<file path="src/rtl/id_ex_hazard_reg.sv">
// ID/EX pipeline register with load-use hazard detection, flush/stall handling
// and write-back bypass of the register-file read data.
module id_ex_hazard_reg #(
  parameter int DATA_W = 32,
  parameter int REG_AW = 5,
  parameter int CNT_W  = 16
) (
  input  logic              clk,
  input  logic              rst_n,
  input  logic              stall_ext,
  input  logic              flush,
  input  logic              id_valid,
  input  logic [REG_AW-1:0] id_rs1,
  input  logic [REG_AW-1:0] id_rs2,
  input  logic [REG_AW-1:0] id_rd,
  input  logic              id_reg_write,
  input  logic              id_mem_read,
  input  logic              id_mem_write,
  input  logic              id_mem_to_reg,
  input  logic              id_alu_src,
  input  logic [3:0]        id_alu_op,
  input  logic [DATA_W-1:0] id_rs1_data,
  input  logic [DATA_W-1:0] id_rs2_data,
  input  logic [DATA_W-1:0] id_imm,
  input  logic [DATA_W-1:0] id_pc,
  input  logic              wb_reg_write,
  input  logic [REG_AW-1:0] wb_rd,
  input  logic [DATA_W-1:0] wb_data,
  output logic              ex_valid,
  output logic              ex_reg_write,
  output logic              ex_mem_read,
  output logic              ex_mem_write,
  output logic              ex_mem_to_reg,
  output logic              ex_alu_src,
  output logic [3:0]        ex_alu_op,
  output logic [REG_AW-1:0] ex_rs1,
  output logic [REG_AW-1:0] ex_rs2,
  output logic [REG_AW-1:0] ex_rd,
  output logic [DATA_W-1:0] ex_rs1_data,
  output logic [DATA_W-1:0] ex_rs2_data,
  output logic [DATA_W-1:0] ex_imm,
  output logic [DATA_W-1:0] ex_pc,
  output logic              load_use_stall,
  output logic              pc_write,
  output logic              if_id_write,
  output logic [CNT_W-1:0]  bubble_count
);

  logic              flushPending;
  logic              effFlush;
  logic              rs1Bypass;
  logic              rs2Bypass;
  logic [DATA_W-1:0] rs1Fwd;
  logic [DATA_W-1:0] rs2Fwd;

  assign load_use_stall = ex_valid & ex_mem_read & (ex_rd != '0) & id_valid &
                          ((ex_rd == id_rs1) | (ex_rd == id_rs2));
  assign pc_write    = ~(load_use_stall | stall_ext);
  assign if_id_write = ~(load_use_stall | stall_ext);
  assign effFlush    = flush | flushPending;

  // The register file is read in ID while WB writes in the same cycle, so the
  // freshest value must come from WB; x0 is hardwired and never bypassed.
  assign rs1Bypass = wb_reg_write & (wb_rd != '0) & (wb_rd == id_rs1);
  assign rs2Bypass = wb_reg_write & (wb_rd != '0) & (wb_rd == id_rs2);
  assign rs1Fwd    = rs1Bypass ? wb_data : id_rs1_data;
  assign rs2Fwd    = rs2Bypass ? wb_data : id_rs2_data;

  // A flush that arrives while frozen must survive until the stall lifts.
  always_ff @(posedge clk or negedge rst_n) begin
    if (!rst_n) begin
      flushPending <= 1'b0;
    end else if (stall_ext) begin
      flushPending <= flushPending | flush;
    end else begin
      flushPending <= 1'b0;
    end
  end

  always_ff @(posedge clk or negedge rst_n) begin
    if (!rst_n) begin
      ex_valid      <= 1'b0;
      ex_reg_write  <= 1'b0;
      ex_mem_read   <= 1'b0;
      ex_mem_write  <= 1'b0;
      ex_mem_to_reg <= 1'b0;
      ex_alu_src    <= 1'b0;
      ex_alu_op     <= '0;
      ex_rs1        <= '0;
      ex_rs2        <= '0;
      ex_rd         <= '0;
      ex_rs1_data   <= '0;
      ex_rs2_data   <= '0;
      ex_imm        <= '0;
      ex_pc         <= '0;
      bubble_count  <= '0;
    end else if (stall_ext) begin
      ex_valid <= ex_valid;
    end else if (effFlush || load_use_stall) begin
      ex_valid      <= 1'b0;
      ex_reg_write  <= 1'b0;
      ex_mem_read   <= 1'b0;
      ex_mem_write  <= 1'b0;
      ex_mem_to_reg <= 1'b0;
      ex_alu_src    <= 1'b0;
      ex_alu_op     <= '0;
      ex_rs1        <= '0;
      ex_rs2        <= '0;
      ex_rd         <= '0;
      ex_rs1_data   <= '0;
      ex_rs2_data   <= '0;
      ex_imm        <= '0;
      ex_pc         <= '0;
      // Only genuine load-use bubbles are counted; a flush takes precedence.
      if (!effFlush && bubble_count != {CNT_W{1'b1}}) begin
        bubble_count <= bubble_count + CNT_W'(1);
      end
    end else begin
      ex_valid      <= id_valid;
      ex_reg_write  <= id_reg_write;
      ex_mem_read   <= id_mem_read;
      ex_mem_write  <= id_mem_write;
      ex_mem_to_reg <= id_mem_to_reg;
      ex_alu_src    <= id_alu_src;
      ex_alu_op     <= id_alu_op;
      ex_rs1        <= id_rs1;
      ex_rs2        <= id_rs2;
      ex_rd         <= id_rd;
      ex_rs1_data   <= rs1Fwd;
      ex_rs2_data   <= rs2Fwd;
      ex_imm        <= id_imm;
      ex_pc         <= id_pc;
    end
  end

endmodule

</file>
<file path="config.mk">
export PLATFORM = ihp-sg13g2
export DESIGN_NAME = id_ex_hazard_reg
export DESIGN_NICKNAME = d
export VERILOG_FILES = /design/src/rtl/id_ex_hazard_reg.sv
export SDC_FILE = /design/constraint.sdc
export NUM_CORES = 1
export LEC_CHECK = 0
export ABC_CLOCK_PERIOD_IN_PS = 2000
export BUFFER_PORTS_ARGS = -buffer_cell sg13g2_buf_2
export CORE_ASPECT_RATIO = 1.25
export CORE_UTILIZATION = 30
export DETAILED_ROUTE_END_ITERATION = 8
export HOLD_SLACK_MARGIN = 0.02
export SYNTH_ARGS = -nofsm -noshare
export SYNTH_HDL_FRONTEND = slang
export SYNTH_SLANG_ARGS = --single-unit
</file>
<file path="constraint.sdc">
create_clock -name clk -period 2 [get_ports clk]
set_clock_uncertainty 0.1 [all_clocks]
set_input_delay 0.2 -clock clk [delete_from_list [all_inputs] [get_ports clk]]
set_output_delay 0.2 -clock clk [all_outputs]
set_load 0.03 [all_outputs]
</file>
==> results.md, run 1 <==
* Number of buffers created by CTS at 49
* DRT Pass-1 Iters at 4
* Worst-path cell chain: dlygate4sd3_1 -> buf_2 -> xor2_1 -> nor3_1 -> a22oi_1 -> buf_2 -> buf_1 -> nor2_1 -> nor2_2 -> buf_2
* Leak at 1810 nW
* Max Root-Sink Buffers at 3
* Worst-path maximum fanout at 8
* Horiz. Die Dim at 234 um
* FF+latch area at 8330 sq um
* Synth area leaders: dfrbpq_1 56%, o21ai_1 9.6%, mux2_1 8.3%
* First-pass GRT wire length at 69.0 mm
* Fin crit share at 96.3%
* Layout area overhead at 58.6%
* Commonest cells in the netlist: 190 x inv_1, 170 x dfrbpq_1, 158 x nand2_1, 157 x o21ai_1, 68 x mux2_1
* Maxcap violations at 0
* Final setup viols at 0
* Vias in the first global route at 8823
* Crit path DAT at 1.63 ns
* Synth Cell Area at 14800 sq um
* Latest clock arrival within the worst-skew pair at 0.38 ns
* Finished Layout Cells at 1573
* Violated checks: max-fanout violations
* Vias post-DR at 8594
* WP data required at 1.70 ns
* Switch Pwr at 1.86 mW
* Hold WC Path Type: in2reg
* # port buffers at 366
* Final core occ at 48.1%
* Root buf cell: buf_8
* Warnings from Yosys at 1
* Reg power frac at 51.0%
* Post-synthesis simple-gate area fraction at 11.1%
* GPL Wtd Cong at 0.602
* Largest family of logic cells by synthesized area: buffers and inverters
* Antenna diode count at 0
* Largest net degree at the start of global routing at 17
* Fillcell total at 2686
* Status: complete, but fails checks
* Peak Freq at 0.519 GHz
* PwrDens at 414 nW/um^2
* DR DRC count at 0
* Slew Viols, Final at 0
* Placed Cells at 1296
* Row count at 65
* Internal Pwr Total at 7.86 mW
* Logic pwr share at 12.7%
* Sum Neg Setup Slack at 0 ns
* Initial drt markers at 540
* Multi-input gate area at 4800 sq um
* Die H at 283 um
* Post-DRT Antenna Nets at 0
* Slowest CP cell: dlygate4sd3_1
* CP endpoint kind: output pin
* VDD IR max at 8310 uV
* Least-Margin Pin Slew at 0.399 ns
* Clock sink count at 170
* Hold Vio Cnt, Final at 0
* Sw frac at 19.1%
* Total Routing Usage GR at 9.25%
* Final WS setup at 0.0732 ns
* Tot Pwr at 9.72 mW
* Kind of critical path: in2out
* Initial antenna violation count at 0
* Worst setup SP type: primary input
* Clock Power Share at 36.2%
* CTS tree: built
* Hpwl dp at 33.4 mm
* Initial Util at 30.4%
* Post-Route WL at 47.4 mm
* Seq/Total Area, Yosys at 56.3%
* CTS H-Tree Depth at 5
* Final #Nets at 1760
* Most used DFF post-synth: dfrbpq_1
* Clk slew on worst S/H paths at 0.03 ns
* Synth Register Bits at 170
* XOR/XNOR Fraction of Synth Area at 3.04%
* Die ar. at 66200 sq um
* Core area at 48700 sq um
* Most common cell in the netlist: inv_1
* Most area-hungry cell type in the Yosys netlist: dfrbpq_1
* Avg Vias per Cell at 5.46
* Normalized max-slew margin at 84.1%
* Place WS at 0.229 ns
* I/O Pins at 367
* Compound-cell area share of the yosys netlist at 9.85%
* Cell count after synthesis at 876
* Multiplexer share of the synthesized area at 8.34%
* Syn Area/Cell at 16.9 sq um
* Max stage delay on crit path at 0.38 ns
* RSZ-0062 raised after global routing: no
* Max-fanout violation count at 1
* Yosys cell types at 25
* Wirelength per Cell at 30.2 um
* Syn nets at 1071
* Post-synth top area share at 56.3%
* Final min period at 1.93 ns
* Total gr overflow at 0
* TAP cells at 0
* Critical path's most frequent cell: buf_2
* Share of layout cells above drive strength 1 at 28.2%
-- layer usage --
metal | GRT usage (%) | vias to the layer above | part of all wire, % | wire (um)
Metal1 | - | 4270 | - | -
Metal5 | 0 | - | 0 | 0
Metal2 | 24.7 | 4071 | 56 | 26500
Metal3 | 13.3 | 251 | 41 | 19500
Metal4 | 0.215 | 2 | 3.1 | 1470
-- layout make-up --
class	count	area share, %
clock inverter	10	0.232
multi-input combinational	466	20.5
timing repair buffer	688	32.9
sequential	170	35.5
inverter	190	4.41
clock buffer	49	6.41
-- cells in the final DEF (no fill, tap or decap), drive strengths merged --
| cell type | n |
|---|---|
| or3 | 1 |
| nor2 | 5 |
| and2 | 3 |
| nand2 | 158 |
| dlygate4sd3 | 216 |
| inv | 200 |
| a21o | 1 |
| a22oi | 1 |
| buf | 521 |
| xnor2 | 4 |
| a21oi | 1 |
| nand3 | 6 |
| nor3 | 6 |
| nand4 | 7 |
| dfrbpq | 170 |
| mux2 | 68 |
| nor4 | 16 |
| o21ai | 157 |
| xor2 | 27 |
| nand2b | 2 |
| and4 | 3 |
-- path summary, 6_finish.rpt --
check	to	slack, ns	cells past startpoint	startpoint
max	pc_write	0.07	10	id_rs1[1]
min	ex_rs2_data[28]	0.06	4	wb_data[28]
max reg2reg	ex_rs1_data[29]	0.16	10	ex_rd[0]
min reg2reg	ex_rs2[4]	0.19	2	ex_rs2[4]
max in group asynchronous	ex_rs1_data[2]	0.76	5	rst_n
min in group asynchronous	ex_rs2_data[22]	0.40	2	rst_n
-- per-stage QoR --
| step | instance area, sq um | hold slack (ns) |
|---|---|---|
| 6_report | 23500 | 0.0581 |
| 4_1_cts | 23400 | 0.0227 |
| 5_1_grt | 23500 | 0.0380 |
| 3_5_place_dp | 18300 | 0.180 |
| 3_3_place_gp | 18300 | 0.178 |
| 2_1_floorplan | 14800 | 0.197 |
-- timing repair --
action / 4_1_cts / 5_1_grt
pin swaps: 0 / 3
endpoints found under the hold margin: 157 / 0
hold buffers: 216 / 0
setup endpoints to repair: 2 / 39
resized for setup: 1 / 10
setup buffers: 0 / 2
-- worst max-delay path, delay by kind of cell --
kind | cells | cell delay (ns)
and+or+nand+nor | 3 | 0.34
xor gates and xnor gates | 1 | 0.10
buffers and inverters | 5 | 0.86
AOI/OAI and AO/OA | 1 | 0.12
-- power groups by stage --
stage,combinational [mW],clock (mW),sequential (mW)
global route,1.32,3.73,4.98
finish,1.24,3.52,4.96
CTS,1.21,3.57,4.96
detailed placement,0.936,0,4.99
global placement,0.925,0,4.99
floorplan,0.278,0,5.18
-- cells by family (layout without fill, tap and decap cells) --
family                    Yosys count  in the layout
buffers and inverters             240            937
and+or+nand+nor                   207            207
DFF                               170            170
AOI/OAI and AO/OA                 160            160
muxes                              68             68
xor gates and xnor gates           31             31
(Power assumes the default switching activity.)
==> run 2: changes to the inputs <==
- CAP_MARGIN: default -> 0
- CORE_UTILIZATION: 30 -> 35
==> results.md, run 2 (synthesis results as in run 1) <==
* Status: complete, but fails checks
* Violated checks: max-fanout violations
* Clk slew on worst S/H paths at 0.03 ns (about the same)
* Total gr overflow at 0 (unchanged)
* Final setup viols at 0 (unchanged)
* Placed Cells at 1291 (-0.39%)
* Final min period at 1.94 ns (+0.0140 ns)
* Initial Util at 35.6% (+5.2 points)
* Latest clock arrival within the worst-skew pair at 0.37 ns (about the same)
* CTS tree: built
* Worst setup SP type: primary input
* Vias post-DR at 8507 (-1.0%)
* Vias in the first global route at 8573 (-2.8%)
* TAP cells at 0 (unchanged)
* I/O Pins at 367 (unchanged)
* Horiz. Die Dim at 219 um (-6.3%)
* Critical Path Stages at 10 (unchanged)
* Worst-path cell chain: dlygate4sd3_1 -> buf_2 -> xor2_1 -> nor3_1 -> nand4_1 -> buf_8 -> buf_2 -> mux2_1 -> dlygate4sd3_1 -> o21ai_1
* PwrDens at 414 nW/um^2 (about the same)
* Post-DRT Antenna Nets at 0 (unchanged)
* CP endpoint kind: flop
* Slowest CP cell: dlygate4sd3_1
* Wirelength per Cell at 28.1 um (-6.9%)
* Wire length on Metal4 at 1.84 mm (+25%)
* Core area at 41600 sq um (-15%)
* Root buf cell: buf_8
* WL Metal2 at 24.0 mm (-9.4%)
* Cell family with most CP delay: buffers and inverters
* Antenna diode count at 0 (unchanged)
* Clock sink count at 170 (unchanged)
* Die H at 265 um (-6.5%)
* DR DRC count at 0 (unchanged)
* Slew Viols, Final at 0 (unchanged)
* Kind of critical path: in2reg
* Hold WS at 0.0373 ns (-0.0208 ns)
* Area post-placement at 18200 sq um (-0.44%)
* Share of layout cells above drive strength 1 at 27.7% (-0.45 points)
* Total Routing Usage GR at 9.81% (+0.57 points)
* Finished Layout Cells at 1566 (-0.45%)
* GPL Wtd Cong at 0.584 (-3.0%)
* Final #Nets at 1753 (-0.40%)
* Largest net degree at the start of global routing at 17 (unchanged)
* RR Endpoint: ex_imm[4]
* Crit. Startpoint: id_rs2[1]
* Leak at 1370 nW (-24%)
* WP data required at 2.13 ns (+0.43 ns)
* Number of buffers created by CTS at 49 (unchanged)
* Sum Neg Setup Slack at 0 ns (unchanged)
* Avg Vias per Cell at 5.43 (-0.57%)
* DRT Pass-1 Iters at 4 (unchanged)
* Least-Margin Pin Slew at 0.350 ns (-0.0493 ns)
* CP bufs+invs at 5 (unchanged)
* R2R Setup Slk at 0.24 ns (+0.08 ns)
* Initial antenna violation count at 0 (unchanged)
* Crit path DAT at 2.07 ns (+0.44 ns)
* Fin crit share at 97.0% (+0.70 points)
* Initial drt markers at 530 (-1.9%)
* Setup bufs post-CTS at 0 (unchanged)
* R2r worst-path depth at 8 (-2)
* Design area at 23300 sq um (-0.47%)
* Metal3 wire len at 18.1 mm (-7.0%)
* Post-Route WL at 43.9 mm (-7.4%)
* CTS H-Tree Depth at 5 (unchanged)
* Hold WC Path Type: in2reg
* Hold path startpoint: wb_data[0]
* Worst-path maximum fanout at 8 (unchanged)
* VDD IR max at 8510 uV (+2.4%)
* Tot Pwr at 9.67 mW (-0.54%)
* Maxcap violations at 0 (unchanged)
* Most common cell after layout, fill and taps aside: buf_2
* First-pass GRT wire length at 64.5 mm (-6.5%)
* Peak Freq at 0.515 GHz (-0.72%)
* Most frequent cells in the layout: 379 x buf_2, 216 x dlygate4sd3_1, 200 x inv_1
* Normalized max-slew margin at 86.1% (+2.0 points)
* R2r startpoint: ex_rd[0]
* Hpwl dp at 31.5 mm (-5.7%)
* Min-Delay Path Depth at 4 (unchanged)
* Row count at 60 (-7.7%)
* Max stage delay on crit path at 0.39 ns (about the same)
* Max Root-Sink Buffers at 3 (unchanged)
* Max-fanout violation count at 1 (unchanged)
* Layout area overhead at 57.8%
* Die ar. at 58000 sq um (-12%)
* Worst hold endpoint: ex_rs2_data[0]
* Hold Vio Cnt, Final at 0 (unchanged)
* # port buffers at 366 (unchanged)
-- run 2: cell count changes in the layout (fill, tap and decap cells not counted), sizes merged --
cell / before / now
buf: 521 / 514
-- run 2: area by class of cell --
class | instances | area [sq um]
flip-flops and latches | 170 | 8330
clock inverters | 10 | 54.4
fillers | 2110 | 18200
repair buffers | 681 | 7630
inverters | 190 | 1030
clock buffers | 49 | 1500
multi-input cells | 466 | 4790
-- run 2: metal layers --
metal | part of all wire, % | up-vias | track usage [%]
Metal1 | - | 4263 | -
Metal5 | 0.0068 | - | 0
Metal4 | 4.2 | 2 | 0.245
Metal3 | 41 | 256 | 14.3
Metal2 | 55 | 3986 | 26.1
-- run 2: timing repair --
item,4_1_cts,5_1_grt
endpoints found under the setup margin,0,32
resized for setup,0,8
hold endpoints to repair,155,0
hold buffers,216,0
-- run 2: how the worst max path moves through the flow --
stage | end | slack (ns)
after global placement | ex_pc[11] | 0.23
after CTS | ex_rs2_data[30] | 0.02
after floorplan | pc_write | 0.25
final | ex_rs2_data[20] | 0.06
after global routing | ex_rs2_data[27] | -0.002
after detailed placement | ex_imm[5] | 0.19
-- run 2: where the power goes --
part           total, mW  internal (mW)  switching [mW]
Clock               3.50           2.39            1.12
Combinational       1.21          0.593           0.616
Sequential          4.95           4.87          0.0814
-- run 2: through the flow --
stage,setup WS [ns],util (%)
after CTS,0.0194,56.1
after detailed placement,0.193,43.8
after global routing,-0.00189,56.1
after floorplan,0.249,-
final,0.0592,56.1
after global placement,0.226,43.8
-- run 2: worst reg2reg max path: stages (launching register included) --
cell and delay [ns]:
dfrbpq_1 0.23, xor2_1 0.12, nor3_1 0.16, a22oi_1 0.16, o21ai_1 0.19, buf_1 0.17
buf_1 0.19, buf_1 0.21, o21ai_1 0.10
